### config.mk
export PLATFORM = ihp-sg13g2
export DESIGN_NAME = rx_engine
export DESIGN_NICKNAME = d
export VERILOG_FILES = /design/src/rtl/rx_engine.sv
export SDC_FILE = /design/constraint.sdc
export NUM_CORES = 1
export LEC_CHECK = 0
export BUFFER_PORTS_ARGS = -buffer_cell sg13g2_buf_2
export CORE_MARGIN = 35
export CORE_UTILIZATION = 55
export DETAILED_ROUTE_END_ITERATION = 12
export PLACE_DENSITY = 0.75
export SYNTH_ARGS = -nofsm -noshare
export SYNTH_HDL_FRONTEND = slang
export SYNTH_SLANG_ARGS = --single-unit
### constraint.sdc
create_clock -name clk -period 1.5 [get_ports clk]
set_input_delay 0.075 -clock clk [delete_from_list [all_inputs] [get_ports clk]]
set_output_delay 0.075 -clock clk [all_outputs]
set_load 0.05 [all_outputs]
### src/rtl/rx_engine.sv
// ---------------------------------------------------------------------------
// RxEngine -- UART receive engine
//
// Purpose:
//   Receives asynchronous serial characters from the rx pin. The line is
//   synchronized, a falling edge starts a frame, and the start bit is
//   confirmed at mid-bit. Data bits (7 or 8, LSB first), an optional parity
//   bit and the stop bit are then sampled once per bit period. One cycle
//   after the stop-bit sample the character and its status flags are
//   published together. The status flags stay set until the read strobe.
//
// Parameters:
//   CLK_HZ     system clock frequency in Hz; the bit periods are derived from it
//
// Ports:
//   clk        system clock, rising edge
//   reset      synchronous active-low reset
//   rx         serial input, idle high, asynchronous to clk
//   rd         one-cycle read strobe; clears rxrdy/perr/ferr/ovf
//   baud_mode  baud select (0..11 = 300 .. 921600, 12..15 = 921600)
//   bit8       1 = 8 data bits, 0 = 7 data bits
//   pen        1 = parity bit present
//   ohel       parity sense, 1 = odd, 0 = even
//   rx_data    last received character (bit 7 is 0 in 7-bit mode)
//   rxrdy      character available, held until rd
//   perr       parity error of the last character
//   ferr       framing error (stop bit was 0) of the last character
//   ovf        a character was overwritten before it was read
//
// Configuration:
//   RX_MAJORITY_EN  when defined, each bit sample is the 2-of-3 majority of
//                   the synchronized line at count expiry and the two clocks
//                   before it; otherwise a single sample is taken at expiry.
// ---------------------------------------------------------------------------
module rx_engine #(
  parameter int CLK_HZ = 100_000_000
) (
  input  logic       clk,
  input  logic       reset,
  input  logic       rx,
  input  logic       rd,
  input  logic [3:0] baud_mode,
  input  logic       bit8,
  input  logic       pen,
  input  logic       ohel,
  output logic [7:0] rx_data,
  output logic       rxrdy,
  output logic       perr,
  output logic       ferr,
  output logic       ovf
);

  // Wide enough to hold the slowest (300 baud) bit period without wrapping.
  localparam int CW = $clog2(CLK_HZ / 300 + 1);
  typedef logic [CW-1:0] cnt_t;

  localparam cnt_t BT_300    = cnt_t'(CLK_HZ / 300);
  localparam cnt_t BT_1200   = cnt_t'(CLK_HZ / 1200);
  localparam cnt_t BT_2400   = cnt_t'(CLK_HZ / 2400);
  localparam cnt_t BT_4800   = cnt_t'(CLK_HZ / 4800);
  localparam cnt_t BT_9600   = cnt_t'(CLK_HZ / 9600);
  localparam cnt_t BT_19200  = cnt_t'(CLK_HZ / 19200);
  localparam cnt_t BT_38400  = cnt_t'(CLK_HZ / 38400);
  localparam cnt_t BT_57600  = cnt_t'(CLK_HZ / 57600);
  localparam cnt_t BT_115200 = cnt_t'(CLK_HZ / 115200);
  localparam cnt_t BT_230400 = cnt_t'(CLK_HZ / 230400);
  localparam cnt_t BT_460800 = cnt_t'(CLK_HZ / 460800);
  localparam cnt_t BT_921600 = cnt_t'(CLK_HZ / 921600);

  typedef enum logic [2:0] {
    IDLE,
    START,
    DATA,
    PARITY,
    STOP
  } state_t;

  state_t     state;
  state_t     state_n;
  cnt_t       cnt;
  cnt_t       cnt_n;
  cnt_t       bt;
  cnt_t       half_bt;
  logic       expiry;
  logic [2:0] bit_cnt;
  logic [2:0] bit_cnt_n;
  logic [2:0] last_bit;

  logic       sync1;
  logic       sync2;
  logic       smp;

  logic       clr_acc;
  logic       shift_en;
  logic       par_en;
  logic       stop_en;

  logic [7:0] shreg;
  logic       par_acc;
  logic       frame_done;
  logic       perr_pend;
  logic       ferr_pend;

  // Two-flop synchronizer; flops come out of reset at the idle level so a
  // reset never looks like a start bit.
  always_ff @(posedge clk) begin
    if (!reset) begin
      sync1 <= 1'b1;
      sync2 <= 1'b1;
    end else begin
      sync1 <= rx;
      sync2 <= sync1;
    end
  end

`ifdef RX_MAJORITY_EN
  logic hist1;
  logic hist2;

  // History of the synchronized line for the 2-of-3 vote: hist1 is one clock
  // old, hist2 two clocks old.
  always_ff @(posedge clk) begin
    if (!reset) begin
      hist1 <= 1'b1;
      hist2 <= 1'b1;
    end else begin
      hist1 <= sync2;
      hist2 <= hist1;
    end
  end

  assign smp = (sync2 & hist1) | (sync2 & hist2) | (hist1 & hist2);
`else
  assign smp = sync2;
`endif

  // Bit period for the selected baud rate; all codes above 11 alias the
  // fastest rate.
  always_comb begin
    bt = BT_921600;
    case (baud_mode)
      4'd0:    bt = BT_300;
      4'd1:    bt = BT_1200;
      4'd2:    bt = BT_2400;
      4'd3:    bt = BT_4800;
      4'd4:    bt = BT_9600;
      4'd5:    bt = BT_19200;
      4'd6:    bt = BT_38400;
      4'd7:    bt = BT_57600;
      4'd8:    bt = BT_115200;
      4'd9:    bt = BT_230400;
      4'd10:   bt = BT_460800;
      default: bt = BT_921600;
    endcase
  end

  assign half_bt  = bt >> 1;
  // A loaded value N expires exactly N clocks later (the edge on which the
  // counter reads 1); a zero count is treated as already expired.
  assign expiry   = (cnt <= cnt_t'(1));
  assign last_bit = bit8 ? 3'd7 : 3'd6;

  // State and counter registers.
  always_ff @(posedge clk) begin
    if (!reset) begin
      state   <= IDLE;
      cnt     <= '0;
      bit_cnt <= '0;
    end else begin
      state   <= state_n;
      cnt     <= cnt_n;
      bit_cnt <= bit_cnt_n;
    end
  end

  // Next-state logic. The counter free-runs down and is reloaded on every
  // sample point, so each bit is timed from the previous sample.
  always_comb begin
    state_n   = state;
    cnt_n     = (cnt != '0) ? cnt - cnt_t'(1) : '0;
    bit_cnt_n = bit_cnt;
    clr_acc   = 1'b0;
    shift_en  = 1'b0;
    par_en    = 1'b0;
    stop_en   = 1'b0;
    case (state)
      IDLE: begin
        if (!sync2) begin
          state_n = START;
          cnt_n   = half_bt;
          clr_acc = 1'b1;
        end
      end
      START: begin
        if (expiry) begin
          if (!smp) begin
            state_n   = DATA;
            cnt_n     = bt;
            bit_cnt_n = '0;
          end else begin
            state_n = IDLE;
            cnt_n   = '0;
          end
        end
      end
      DATA: begin
        if (expiry) begin
          shift_en = 1'b1;
          cnt_n    = bt;
          if (bit_cnt == last_bit) begin
            state_n = pen ? PARITY : STOP;
          end else begin
            bit_cnt_n = bit_cnt + 3'd1;
          end
        end
      end
      PARITY: begin
        if (expiry) begin
          par_en  = 1'b1;
          cnt_n   = bt;
          state_n = STOP;
        end
      end
      STOP: begin
        if (expiry) begin
          stop_en = 1'b1;
          cnt_n   = '0;
          state_n = IDLE;
        end
      end
      default: begin
        state_n = IDLE;
        cnt_n   = '0;
      end
    endcase
  end

  // Frame assembly. Data shifts in from the top so that after 7 bits the
  // character sits in shreg[7:1]. par_acc accumulates the XOR of all data
  // bits plus the parity bit. The stop sample latches pending flags that
  // are published one cycle later.
  always_ff @(posedge clk) begin
    if (!reset) begin
      shreg      <= '0;
      par_acc    <= 1'b0;
      frame_done <= 1'b0;
      perr_pend  <= 1'b0;
      ferr_pend  <= 1'b0;
    end else begin
      frame_done <= stop_en;
      if (clr_acc) begin
        shreg   <= '0;
        par_acc <= 1'b0;
      end else if (shift_en) begin
        shreg   <= {smp, shreg[7:1]};
        par_acc <= par_acc ^ smp;
      end else if (par_en) begin
        par_acc <= par_acc ^ smp;
      end
      if (stop_en) begin
        ferr_pend <= ~smp;
        perr_pend <= pen & (par_acc ^ ohel);
      end
    end
  end

  // Processor-visible status. A completing frame takes priority over a
  // coincident read; a read on that same cycle still suppresses overrun.
  always_ff @(posedge clk) begin
    if (!reset) begin
      rx_data <= 8'h00;
      rxrdy   <= 1'b0;
      perr    <= 1'b0;
      ferr    <= 1'b0;
      ovf     <= 1'b0;
    end else if (frame_done) begin
      rx_data <= bit8 ? shreg : {1'b0, shreg[7:1]};
      rxrdy   <= 1'b1;
      perr    <= perr_pend;
      ferr    <= ferr_pend;
      ovf     <= rxrdy & ~rd;
    end else if (rd) begin
      rxrdy <= 1'b0;
      perr  <= 1'b0;
      ferr  <= 1'b0;
      ovf   <= 1'b0;
    end
  end

endmodule

-- Word level (Yosys, flattened, before mapping)
Memory sizes are Yosys's and may differ from the RTL's.
Index checks and enable logic that the tools add are counted.
- add/subtract/negate cells: 2
- order comparisons: 1
- equality and inequality tests: 13
- muxes and demuxes: 36
- bitwise operators: 7
- reduce and logical (&&, ||, !) cells: 9
- operator list (operator ; number):
    $mux W19 ; 6
    $pmux W19 S4 ; 1
    $mux W3 ; 11
    $le A19 B1 Y1 const B ; 1
    $reduce_bool A19 Y1 ; 1
    $sub A19 B1 Y19 const B ; 1
    $ne A2 B2 Y1 const B ; 8
    $pmux W3 S5 ; 1
    $mux W1 ; 14
    $mux W8 ; 1
    $eq A3 B2 Y1 const B ; 2
    $pmux W3 S2 ; 1
    $reduce_and A6 Y1 ; 1
    $reduce_bool A2 Y1 ; 3
    $reduce_and A5 Y1 ; 1
    $reduce_or A2 Y1 ; 2
    $add A3 B1 Y3 const B ; 1
    $eq A3 B1 Y1 const B ; 1
    $eq A3 B3 Y1 ; 1
    $eq A3 B3 Y1 const B ; 1
    $logic_not A3 Y1 ; 1
    $not A1 Y1 ; 3
    $and A1 B1 Y1 ; 2
    $mux W2 ; 1
    $xor A1 B1 Y1 ; 2
- register bits: 51
- ROM bits: 288
- bits of input ports: 11
- output and inout bits: 12
- word-level logic and storage cells: 84
- memories kept: 1
- memory list (name ; words ; width ; rd ports ; clocked after memory_dff ; wr ports ; RTL line ; source):
    (name not given) ; 16 ; 18 ; 1 ; 0 ; 0 ; 141 ; case (baud_mode)

-- Longest topological paths before layout
Gate-level depths: netlist of run 1.
- depth in word-level cells: 5
- depth in mapped cells: 8
- mapped depth without buffers: 6

-- Worst setup path before layout of run 1
OpenSTA, ideal clock, no wires.
- path type: register to register
- from: reg cnt[4]
- to: reg cnt[0]
- setup time: 138 ps
- data arrival time: 1245 ps
- data required time: 1362 ps
- setup slack: 117 ps
- stages on the path, launching flop included: 7
- buffers on the path: 0
- clock period less this slack: 1383 ps
- cell sequence: dfrbpq_1 > nor4_2 > nand4_1 > nor3_2 > a21oi_1 > nand2b_1 > a221oi_1
- word-level cells in the longest chain between the ends: 4
- elaborated cells between the ends (all ways): 8
- those cells by class: order compare: 1; mux: 6; reduce/logical: 1
- RTL lines (element ; RTL line ; source):
    start, declared ; 80 ; cnt_t cnt;
    start signal, assigned ; 171 ; cnt <= cnt_n;
    branches (longest 3 deep; another with $le A19 B1 Y1) ; - ;
    $pmux W19 S4 * ; 186 ; case (state)
Mark *: on every way between the ends.
A chain may end at the register's enable or synchronous reset.

-- Worst setup path after layout of run 1
- from: reg cnt[10]
- to: reg cnt[0]
The elaborated chain is that of the path after synthesis.

==> impl_metrics.py, run 1 <==
metrics = {
    "logic_synthesis": {
        "ys_ff_latch": 51,
        "ys_seq_area_share_pct": 44.0,
        "synth_warnings": 1,
        "postSynthAreaPerCell_um2": 14.7,
        "synth.distinct_cells": 31,
        "syn_area_mm2": 0.00567,
        "synthCells": 386,
        "ys.flop_type": "dfrbpq_1",
    },
    "timing": {
        "post-route-min-period_ns": 1.39,
        "setup_ws_ns": 0.111,
        "drv_fanout": 0,
        "setup_viol": 0,
        "clock_skew_ns": 0.00559,
        "clock.fmax_ghz": 0.720,
        "maxSlewViolCount": 0,
        "slew_headroom_pct": 89.2,
        "hold_viol": 0,
        "tightest_slew_ns": 0.270,
        "rsz0062_at_grt": "no",
        "timing.final.crit_share_pct": 92.6,
        "tns_ns": 0,
    },
    "hold_path": {
        "hold_path.class": "primary input to register",
    },
    "power_and_ir_drop": {
        "p_comb_share_pct": 31.2,
        "internal_power_mw": 2.86,
        "swShare_pct": 28.4,
        "power.share.sequential_pct": 55.6,
        "power_frac_clock_pct": 13.2,
        "peakVddDrop_mv": 7.94,
        "p_sw_mw": 1.13,
        "pwr_density_cell_mw_per_mm2": 597,
        "cellLeakagePower_nw": 227,
    },
    "worst_setup_path": {
        "critPathLaunchType": "register",
        "critical_path_class": "register to register",
        "arrival_ns": 1.48,
        "cp.required_ns": 1.59,
        "crit_fanout": 6,
        "endpoint_kind": "register",
    },
    "detailed_routing": {
        "wl_um": 11000,
        "via_count": 2975,
        "viasPerCell": 5.93,
        "dr.pass1.iters": 4,
        "routedWlPerCell_um": 21.9,
        "drtAntennaViolNets": 0,
        "drtIter0Drc": 176,
        "drc": 0,
    },
    "global_route": {
        "grt_pass1_vias": 2885,
        "grt_overflow": 0,
        "grt_start_max_net_pins": 9,
        "grt_pass1_wl_um": 17400,
        "antenna_found_initial": 0,
        "grt_usage_pct": 5.06,
    },
    "clock_network": {
        "cts_buffers": 9,
        "cts.sinks": 51,
        "clk_pin_slew_ns": 0.05,
        "cts-root-buf": "buf_4",
        "cts.htree.levels": 3,
        "worstSkewPairLatency_ns": 0.23,
        "clockBufferDepth": 2,
        "cts_tree": "built",
    },
    "cells_and_area": {
        "num-nets-final": 510,
        "n_antenna_cell": 0,
        "multi_input_area_mm2": 0.00298,
        "drive_above_1_share_pct": 9.16,
        "fillers": 531,
        "final_cell_mix": "dfrbpq_1, tiehi, nor2_1",
        "seq_area_mm2": 0.00250,
        "synthToLayoutAreaGrowth_pct": 17.8,
    },
    "die": {
        "tap_cells": 0,
        "fp.dieW_um": 172,
        "ioPinCount": 23,
        "core_mm2": 0.00995,
        "dieArea_mm2": 0.0294,
        "fp-row-count": 26,
        "initial_core_util_pct": 57.0,
        "die_h_um": 172,
    },
    "placement": {
        "numPortBuffers": 22,
        "gp_congestion": 0.486,
        "dpl.hpwl_um": 8590,
        "place_ws_ns": 0.0991,
    },
    "run_status": {
        "status": "finished, final reports clean",
    },
    "flow_run": {
        "maxCapViolCount": 0,
    },
}
## metrics by stage
stage | cells | instance area (um2) | hold slack, ns | util, % | power (mW)
after global routing | 502 | 6680 | 0.0495 | 67.1 | 4.20
after CTS | 500 | 6610 | 0.0501 | 66.4 | 3.96
after detailed placement | 484 | 6420 | 0.212 | 64.5 | 3.43
after floorplan | 436 | 6040 | 0.133 | - | 3.07
after global placement | 484 | 6420 | 0.202 | 64.5 | 3.40
final | 502 | 6680 | 0.0639 | 67.1 | 3.99
## sequential cells by signal, summed over array words and instances, names as in the netlist
name	count
cnt	19
rx_data	8
shreg	8
bit_cnt	3
state	3
ferr	1
ferr_pend	1
frame_done	1
ovf	1
par_acc	1
perr	1
perr_pend	1
rxrdy	1
smp	1
sync1	1
## worst paths after layout
check / depth (start not counted) / slack (ns) / to / startpoint
worst max-delay path: 8 / 0.11 / cnt[0] / cnt[10]
worst min-delay path: 3 / 0.06 / perr_pend / pen
worst max register to register: 8 / 0.11 / cnt[0] / cnt[10]
worst min register to register: 1 / 0.28 / smp / sync1
## synthesized netlist by cell type (10+ instances only)
master,instances,share of area [%]
nor3_1,13,2.1
dfrbpq_1,51,44
nand3_1,14,2.2
o21ai_1,27,4.3
inv_1,12,1.2
nand2_1,37,4.7
nand2b_1,13,2.1
buf_1,14,1.8
nor2b_1,18,2.9
a21oi_1,48,7.7
nor2_1,50,6.4
a22oi_1,10,1.9
xnor2_1,11,2.8
## per-layer routing
metal,part of all wire [%],routed length (um),GRT usage (%)
Metal3,44,4850,8.22
Metal4,4.2,465,0
Metal2,51,5590,12.4
Metal5,0.86,95,0
## final cells by class
cell class,count,area share [%]
Clock buffer,9,1.95
Multi-Input combinational cell,303,44.6
Inverter,12,0.977
Tie cell,51,5.54
Timing Repair Buffer,71,9.18
Clock inverter,5,0.407
Sequential cell,51,37.4
## power by group through the flow
stage | Sequential, mW | Clock (mW) | Combinational (mW)
finish | 2.22 | 0.526 | 1.25
global route | 2.23 | 0.599 | 1.37
CTS | 2.22 | 0.546 | 1.20
detailed placement | 2.24 | 0 | 1.18
global placement | 2.24 | 0 | 1.16
floorplan | 2.22 | 0 | 0.846
## cell families after synthesis
group	share of synthesized area, %
AOI/OAI and AO/OA	17.3
buffers and inverters	3.84
other	0.128
DFF	44.0
and+or+nand+nor	27.8
xor gates and xnor gates	4.35
muxes	2.56
## worst max-delay path, cell delays in order (launching register included)
cell,delay [ns]
dfrbpq_1,0.22
nor4_2,0.21
nand4_1,0.15
buf_1,0.14
nor3_2,0.13
buf_8,0.11
a22oi_1,0.06
and2_1,0.10
a221oi_1,0.12
## timing repair
item	CTS	global route
hold buffers	2	0
setup buffers	0	2
hold endpoints to repair	2	0
resized for setup	0	6
setup endpoints to repair	0	20
Power figures use the tool's default switching activity.
==> run 2, diff against run 1 <==
PLACE_DENSITY = 0.86   (was 0.75)
clock period = 1.4 ns   (was 1.5 ns; I/O delays follow)
==> impl_metrics.py, run 2 (synthesized netlist as in run 1, its figures left out) <==
metrics = {
    "clock_network": {
        "cts.htree.levels": 3,
        "clk_pin_slew_ns": 0.05,
        "cts-root-buf": "buf_4",
        "worstSkewPairLatency_ns": 0.23,
        "clockBufferDepth": 2,
        "cts_tree": "built",
        "cts.sinks": 51,
        "cts_buffers": 9,
    },
    "cells_and_area": {
        "largest_reg_flops": 19,
        "n_antenna_cell": 0,
        "final_common_cell": "tiehi",
        "final_cell_mix": "tiehi, dfrbpq_1, nor2_1",
        "largest_register": "cnt",
        "layout.cells.non_filler": 505,
        "num-nets-final": 513,
        "synthToLayoutAreaGrowth_pct": 19.1,
        "fillers": 506,
        "drive_above_1_share_pct": 11.5,
        "reg.largest.list": "cnt x19, rx_data x8, shreg x8",
    },
    "hold_path": {
        "hold_path.class": "primary input to register",
        "hold_depth": 3,
    },
    "timing": {
        "fin_hold_ws_ns": 0.0519,
        "slew_headroom_pct": 89.7,
        "post-route-min-period_ns": 1.36,
        "clock.fmax_ghz": 0.736,
        "setup_ws_ns": 0.0407,
        "timing.final.crit_share_pct": 97.1,
        "drv_fanout": 0,
        "maxSlewViolCount": 0,
        "setup_viol": 0,
        "tightest_slew_ns": 0.258,
        "hold_viol": 0,
        "clock_skew_ns": 0.00760,
        "rsz0062_at_grt": "yes",
    },
    "die": {
        "die_h_um": 172,
        "dieArea_mm2": 0.0294,
        "core_mm2": 0.00995,
        "tap_cells": 0,
        "fp.dieW_um": 172,
        "ioPinCount": 23,
        "fp-row-count": 26,
        "initial_core_util_pct": 57.0,
    },
    "detailed_routing": {
        "dr.pass1.iters": 5,
        "drtIter0Drc": 204,
        "maxUsedRoutingLayer": "Metal5",
        "via_count": 3048,
        "drc": 0,
        "wl_metal3_um": 4390,
        "routedWlPerCell_um": 21.7,
        "wl_metal2_um": 5870,
        "drtAntennaViolNets": 0,
        "wl_um": 11000,
        "wl_metal4_um": 675,
        "viasPerCell": 6.04,
    },
    "worst_setup_path": {
        "path_buf_inv": 1,
        "worstPathCellList": "nor4_2 > buf_2 > and4_1 > a21o_1 > nor2_2 > a22oi_1 > o21ai_1",
        "critPathLaunchType": "register",
        "endpoint_kind": "register",
        "slowest_delay_ns": 0.21,
        "crit_family": "simple AND/OR/NAND/NOR gates",
        "slowest_stage": "nor4_2",
        "cp.required_ns": 1.50,
        "crit_fanout": 5,
        "arrival_ns": 1.46,
        "crit_cells": 7,
        "ff2ff_path_depth": 7,
        "critical_path_class": "register to register",
    },
    "global_route": {
        "grt_pass1_vias": 2895,
        "grt_overflow": 0,
        "grt_start_max_net_pins": 9,
        "grt_pass1_wl_um": 17000,
        "grt_usage_pct": 4.91,
        "antenna_found_initial": 0,
    },
    "power_and_ir_drop": {
        "p_sw_mw": 1.24,
        "power.share.sequential_pct": 54.6,
        "power_frac_clock_pct": 12.9,
        "p_total_mw": 4.36,
        "cellLeakagePower_nw": 227,
        "peakVddDrop_mv": 5.89,
        "swShare_pct": 28.4,
        "pwr_density_cell_mw_per_mm2": 645,
        "internal_power_mw": 3.12,
        "p_comb_share_pct": 32.5,
    },
    "placement": {
        "dp.cells": 483,
        "place_ws_ns": -0.00731,
        "gp_congestion": 0.491,
        "numPortBuffers": 22,
        "dpl.hpwl_um": 8730,
    },
    "flow_run": {
        "maxCapViolCount": 0,
    },
    "run_status": {
        "status": "finished, final reports clean",
    },
}
run 2: cell types whose count changed in the layout (fill, tap and decap cells not counted), sizes merged:
cell	before	now
dlygate4sd3	2	3
buf	78	80
run 2: per-stage QoR:
| step | cell area (um2) | util [%] | setup TNS (ns) |
|---|---|---|---|
| floorplan | 6040 | - | 0 |
| global placement | 6400 | 64.3 | 0 |
| detailed placement | 6400 | 64.3 | -0.00731 |
| CTS | 6600 | 66.4 | 0 |
| global route | 6760 | 67.9 | -0.270 |
| finish | 6760 | 67.9 | 0 |
run 2: final cells by class:
cell class / instances / area, um2 / area share (%)
Clock inverter: 5 / 27.2 / 0.403
Inverter: 12 / 65.3 / 0.967
Timing Repair Buffer: 74 / 631 / 9.35
Clock buffer: 9 / 131 / 1.93
Sequential cell: 51 / 2500 / 37.1
Multi-Input combinational cell: 303 / 3030 / 44.8
Tie cell: 51 / 370 / 5.48
run 2: routing by layer:
metal | vias to the layer above | GRT usage [%]
Metal5 | - | 0
Metal4 | 3 | 0.0457
Metal3 | 134 | 6.96
Metal2 | 1331 | 13.4
Metal1 | 1580 | -
run 2: worst min-delay path: cells and delay by family:
kind	cells	cell delay [ns]
and+or+nand+nor	1	0.04
buffers and inverters	1	0.07
AOI/OAI and AO/OA	1	0.06
run 2: what timing repair did:
item                                    in CTS  in global routing
resized for setup                            3                 18
pin swaps                                    0                 12
setup buffers                                0                  6
endpoints found under the setup margin       9                 33
endpoints found under the hold margin        2                  1
hold buffers                                 2                  1
run 2: power groups by stage:
stage	registers, mW	clock network (mW)	logic, mW
finish	2.38	0.561	1.42
global route	2.39	0.639	1.56
CTS	2.36	0.584	1.28
detailed placement	2.39	0	1.25
global placement	2.38	0	1.21
floorplan	2.38	0	0.906
run 2: worst paths after layout:
path	from	end	slack, ns
worst max-delay path	cnt[4]	cnt[10]	0.04
worst min-delay path	pen	perr_pend	0.05
worst max register to register	cnt[4]	cnt[10]	0.04
worst min register to register	sync1	smp	0.28
==> run 3, diff against run 2 <==
CORE_UTILIZATION = 40   (was 55)
PLACE_DENSITY = 0.69   (was 0.86)
clock period = 1.65 ns   (was 1.4 ns; I/O delays follow)
==> impl_metrics.py, run 3 (synthesized netlist as in run 1, its figures left out) <==
metrics = {
    "timing": {
        "clock_skew_ns": 0.0101,
        "tightest_slew_ns": 0.416,
        "tns_ns": 0,
        "setup_viol": 0,
        "rsz0062_at_grt": "no",
        "post-route-min-period_ns": 1.50,
        "setup_ws_ns": 0.151,
        "hold_viol": 0,
        "clock.fmax_ghz": 0.667,
        "maxSlewViolCount": 0,
        "timing.final.crit_share_pct": 90.8,
        "drv_fanout": 0,
        "fin_hold_ws_ns": 0.0606,
        "slew_headroom_pct": 83.4,
    },
    "worst_setup_path": {
        "ff2ff_path_depth": 6,
        "r2r-start": "cnt[1]",
        "crit_fanout": 6,
        "cp-startpoint": "cnt[1]",
        "endpoint_kind": "register",
        "critPathLaunchType": "register",
        "arrival_ns": 1.63,
        "critical_path_class": "register to register",
        "cp.required_ns": 1.78,
    },
    "hold_path": {
        "hold_depth": 3,
        "hold_start": "pen",
        "hold_path.class": "primary input to register",
    },
    "placement": {
        "place_ws_ns": 0.0977,
        "gp_congestion": 0.487,
        "dp.cells": 473,
        "numPortBuffers": 22,
        "dpl.hpwl_um": 8530,
        "placed_area_mm2": 0.00633,
    },
    "die": {
        "dieArea_mm2": 0.0358,
        "core_mm2": 0.0135,
        "fp.dieW_um": 189,
        "fp-row-count": 30,
        "tap_cells": 0,
        "initial_core_util_pct": 42.0,
        "die_h_um": 189,
        "ioPinCount": 23,
    },
    "clock_network": {
        "cts_tree": "built",
        "clockBufferDepth": 2,
        "cts-root-buf": "buf_4",
        "cts_buffers": 9,
        "cts.sinks": 51,
        "clk_pin_slew_ns": 0.06,
        "worstSkewPairLatency_ns": 0.24,
        "cts.htree.levels": 3,
    },
    "global_route": {
        "grt_overflow": 0,
        "antenna_found_initial": 0,
        "grt-busiest-layer": "Metal2",
        "use_metal2_pct": 10.1,
        "grt_usage_pct": 4.03,
        "grt_pass1_wl_um": 17300,
        "grt_start_max_net_pins": 9,
        "grtUsagemetal3_pct": 6.37,
        "grt_pass1_vias": 2850,
        "gr-usage-metal4_pct": 0,
    },
    "cells_and_area": {
        "n_antenna_cell": 0,
        "design_area_mm2": 0.00656,
        "synthToLayoutAreaGrowth_pct": 15.5,
        "fillers": 828,
        "largest_register": "cnt",
        "reg.largest.list": "cnt x19, rx_data x8, shreg x8",
        "drive_above_1_share_pct": 7.74,
        "layout.cells.non_filler": 491,
        "final_cell_mix": "dfrbpq_1, tiehi, nor2_1",
        "num-nets-final": 499,
        "largest_reg_flops": 19,
    },
    "detailed_routing": {
        "wl_um": 10800,
        "drtIter0Drc": 188,
        "drtAntennaViolNets": 0,
        "drc": 0,
        "routedWlPerCell_um": 21.9,
        "via_count": 2887,
        "dr.pass1.iters": 4,
        "viasPerCell": 5.88,
    },
    "run_status": {
        "status": "finished, final reports clean",
    },
    "flow_run": {
        "maxCapViolCount": 0,
    },
    "power_and_ir_drop": {
        "cellLeakagePower_nw": 454,
        "peakVddDrop_mv": 11.9,
        "pwr_density_cell_mw_per_mm2": 540,
    },
}
run 3: final timing paths:
| check | slack, ns | endpoint |
|---|---|---|
| worst max-delay path | 0.15 | cnt[15] |
| worst min-delay path | 0.06 | perr_pend |
| worst max register to register | 0.15 | cnt[15] |
| worst min register to register | 0.27 | smp |
run 3: what timing repair did:
| action | 4_1_cts | 5_1_grt |
|---|---|---|
| endpoints found under the setup margin | 0 | 13 |
| endpoints found under the hold margin | 2 | 1 |
| setup buffers | 0 | 1 |
| resized for setup | 0 | 1 |
| hold buffers | 2 | 1 |
run 3: routing by layer:
layer   routed length (um)  share of wire (%)
Metal3                4640                 43
Metal5                   0                  0
Metal4                 292                2.7
Metal2                5820                 54
run 3: layout make-up:
type / instances / area, um2 / area share (%)
clock inverters: 5 / 27.2 / 0.415
flip-flops and latches: 51 / 2500 / 38.1
clock buffers: 9 / 131 / 1.99
multi-input cells: 303 / 2950 / 45.0
repair buffers: 60 / 513 / 7.83
inverters: 12 / 65.3 / 0.996
tie cells: 51 / 370 / 5.65
run 3: worst max-delay path, stage by stage, from the launching register on:
cell      delay [ns]
dfrbpq_1        0.23
nor4_1          0.28
nand2_1         0.23
nor4_1          0.34
a21o_1          0.19
a21oi_1         0.06
nor2_1          0.05
run 3: where the power goes:
group | internal (mW) | switching [mW]
combinational | 0.450 | 0.585
clock | 0.210 | 0.273
sequential | 1.91 | 0.112
run 3: stage by stage:
stage	total power, mW	util [%]
2_1_floorplan	2.79	-
3_3_place_gp	3.01	46.9
3_5_place_dp	3.04	46.9
4_1_cts	3.52	48.3
5_1_grt	3.72	48.6
6_report	3.54	48.6
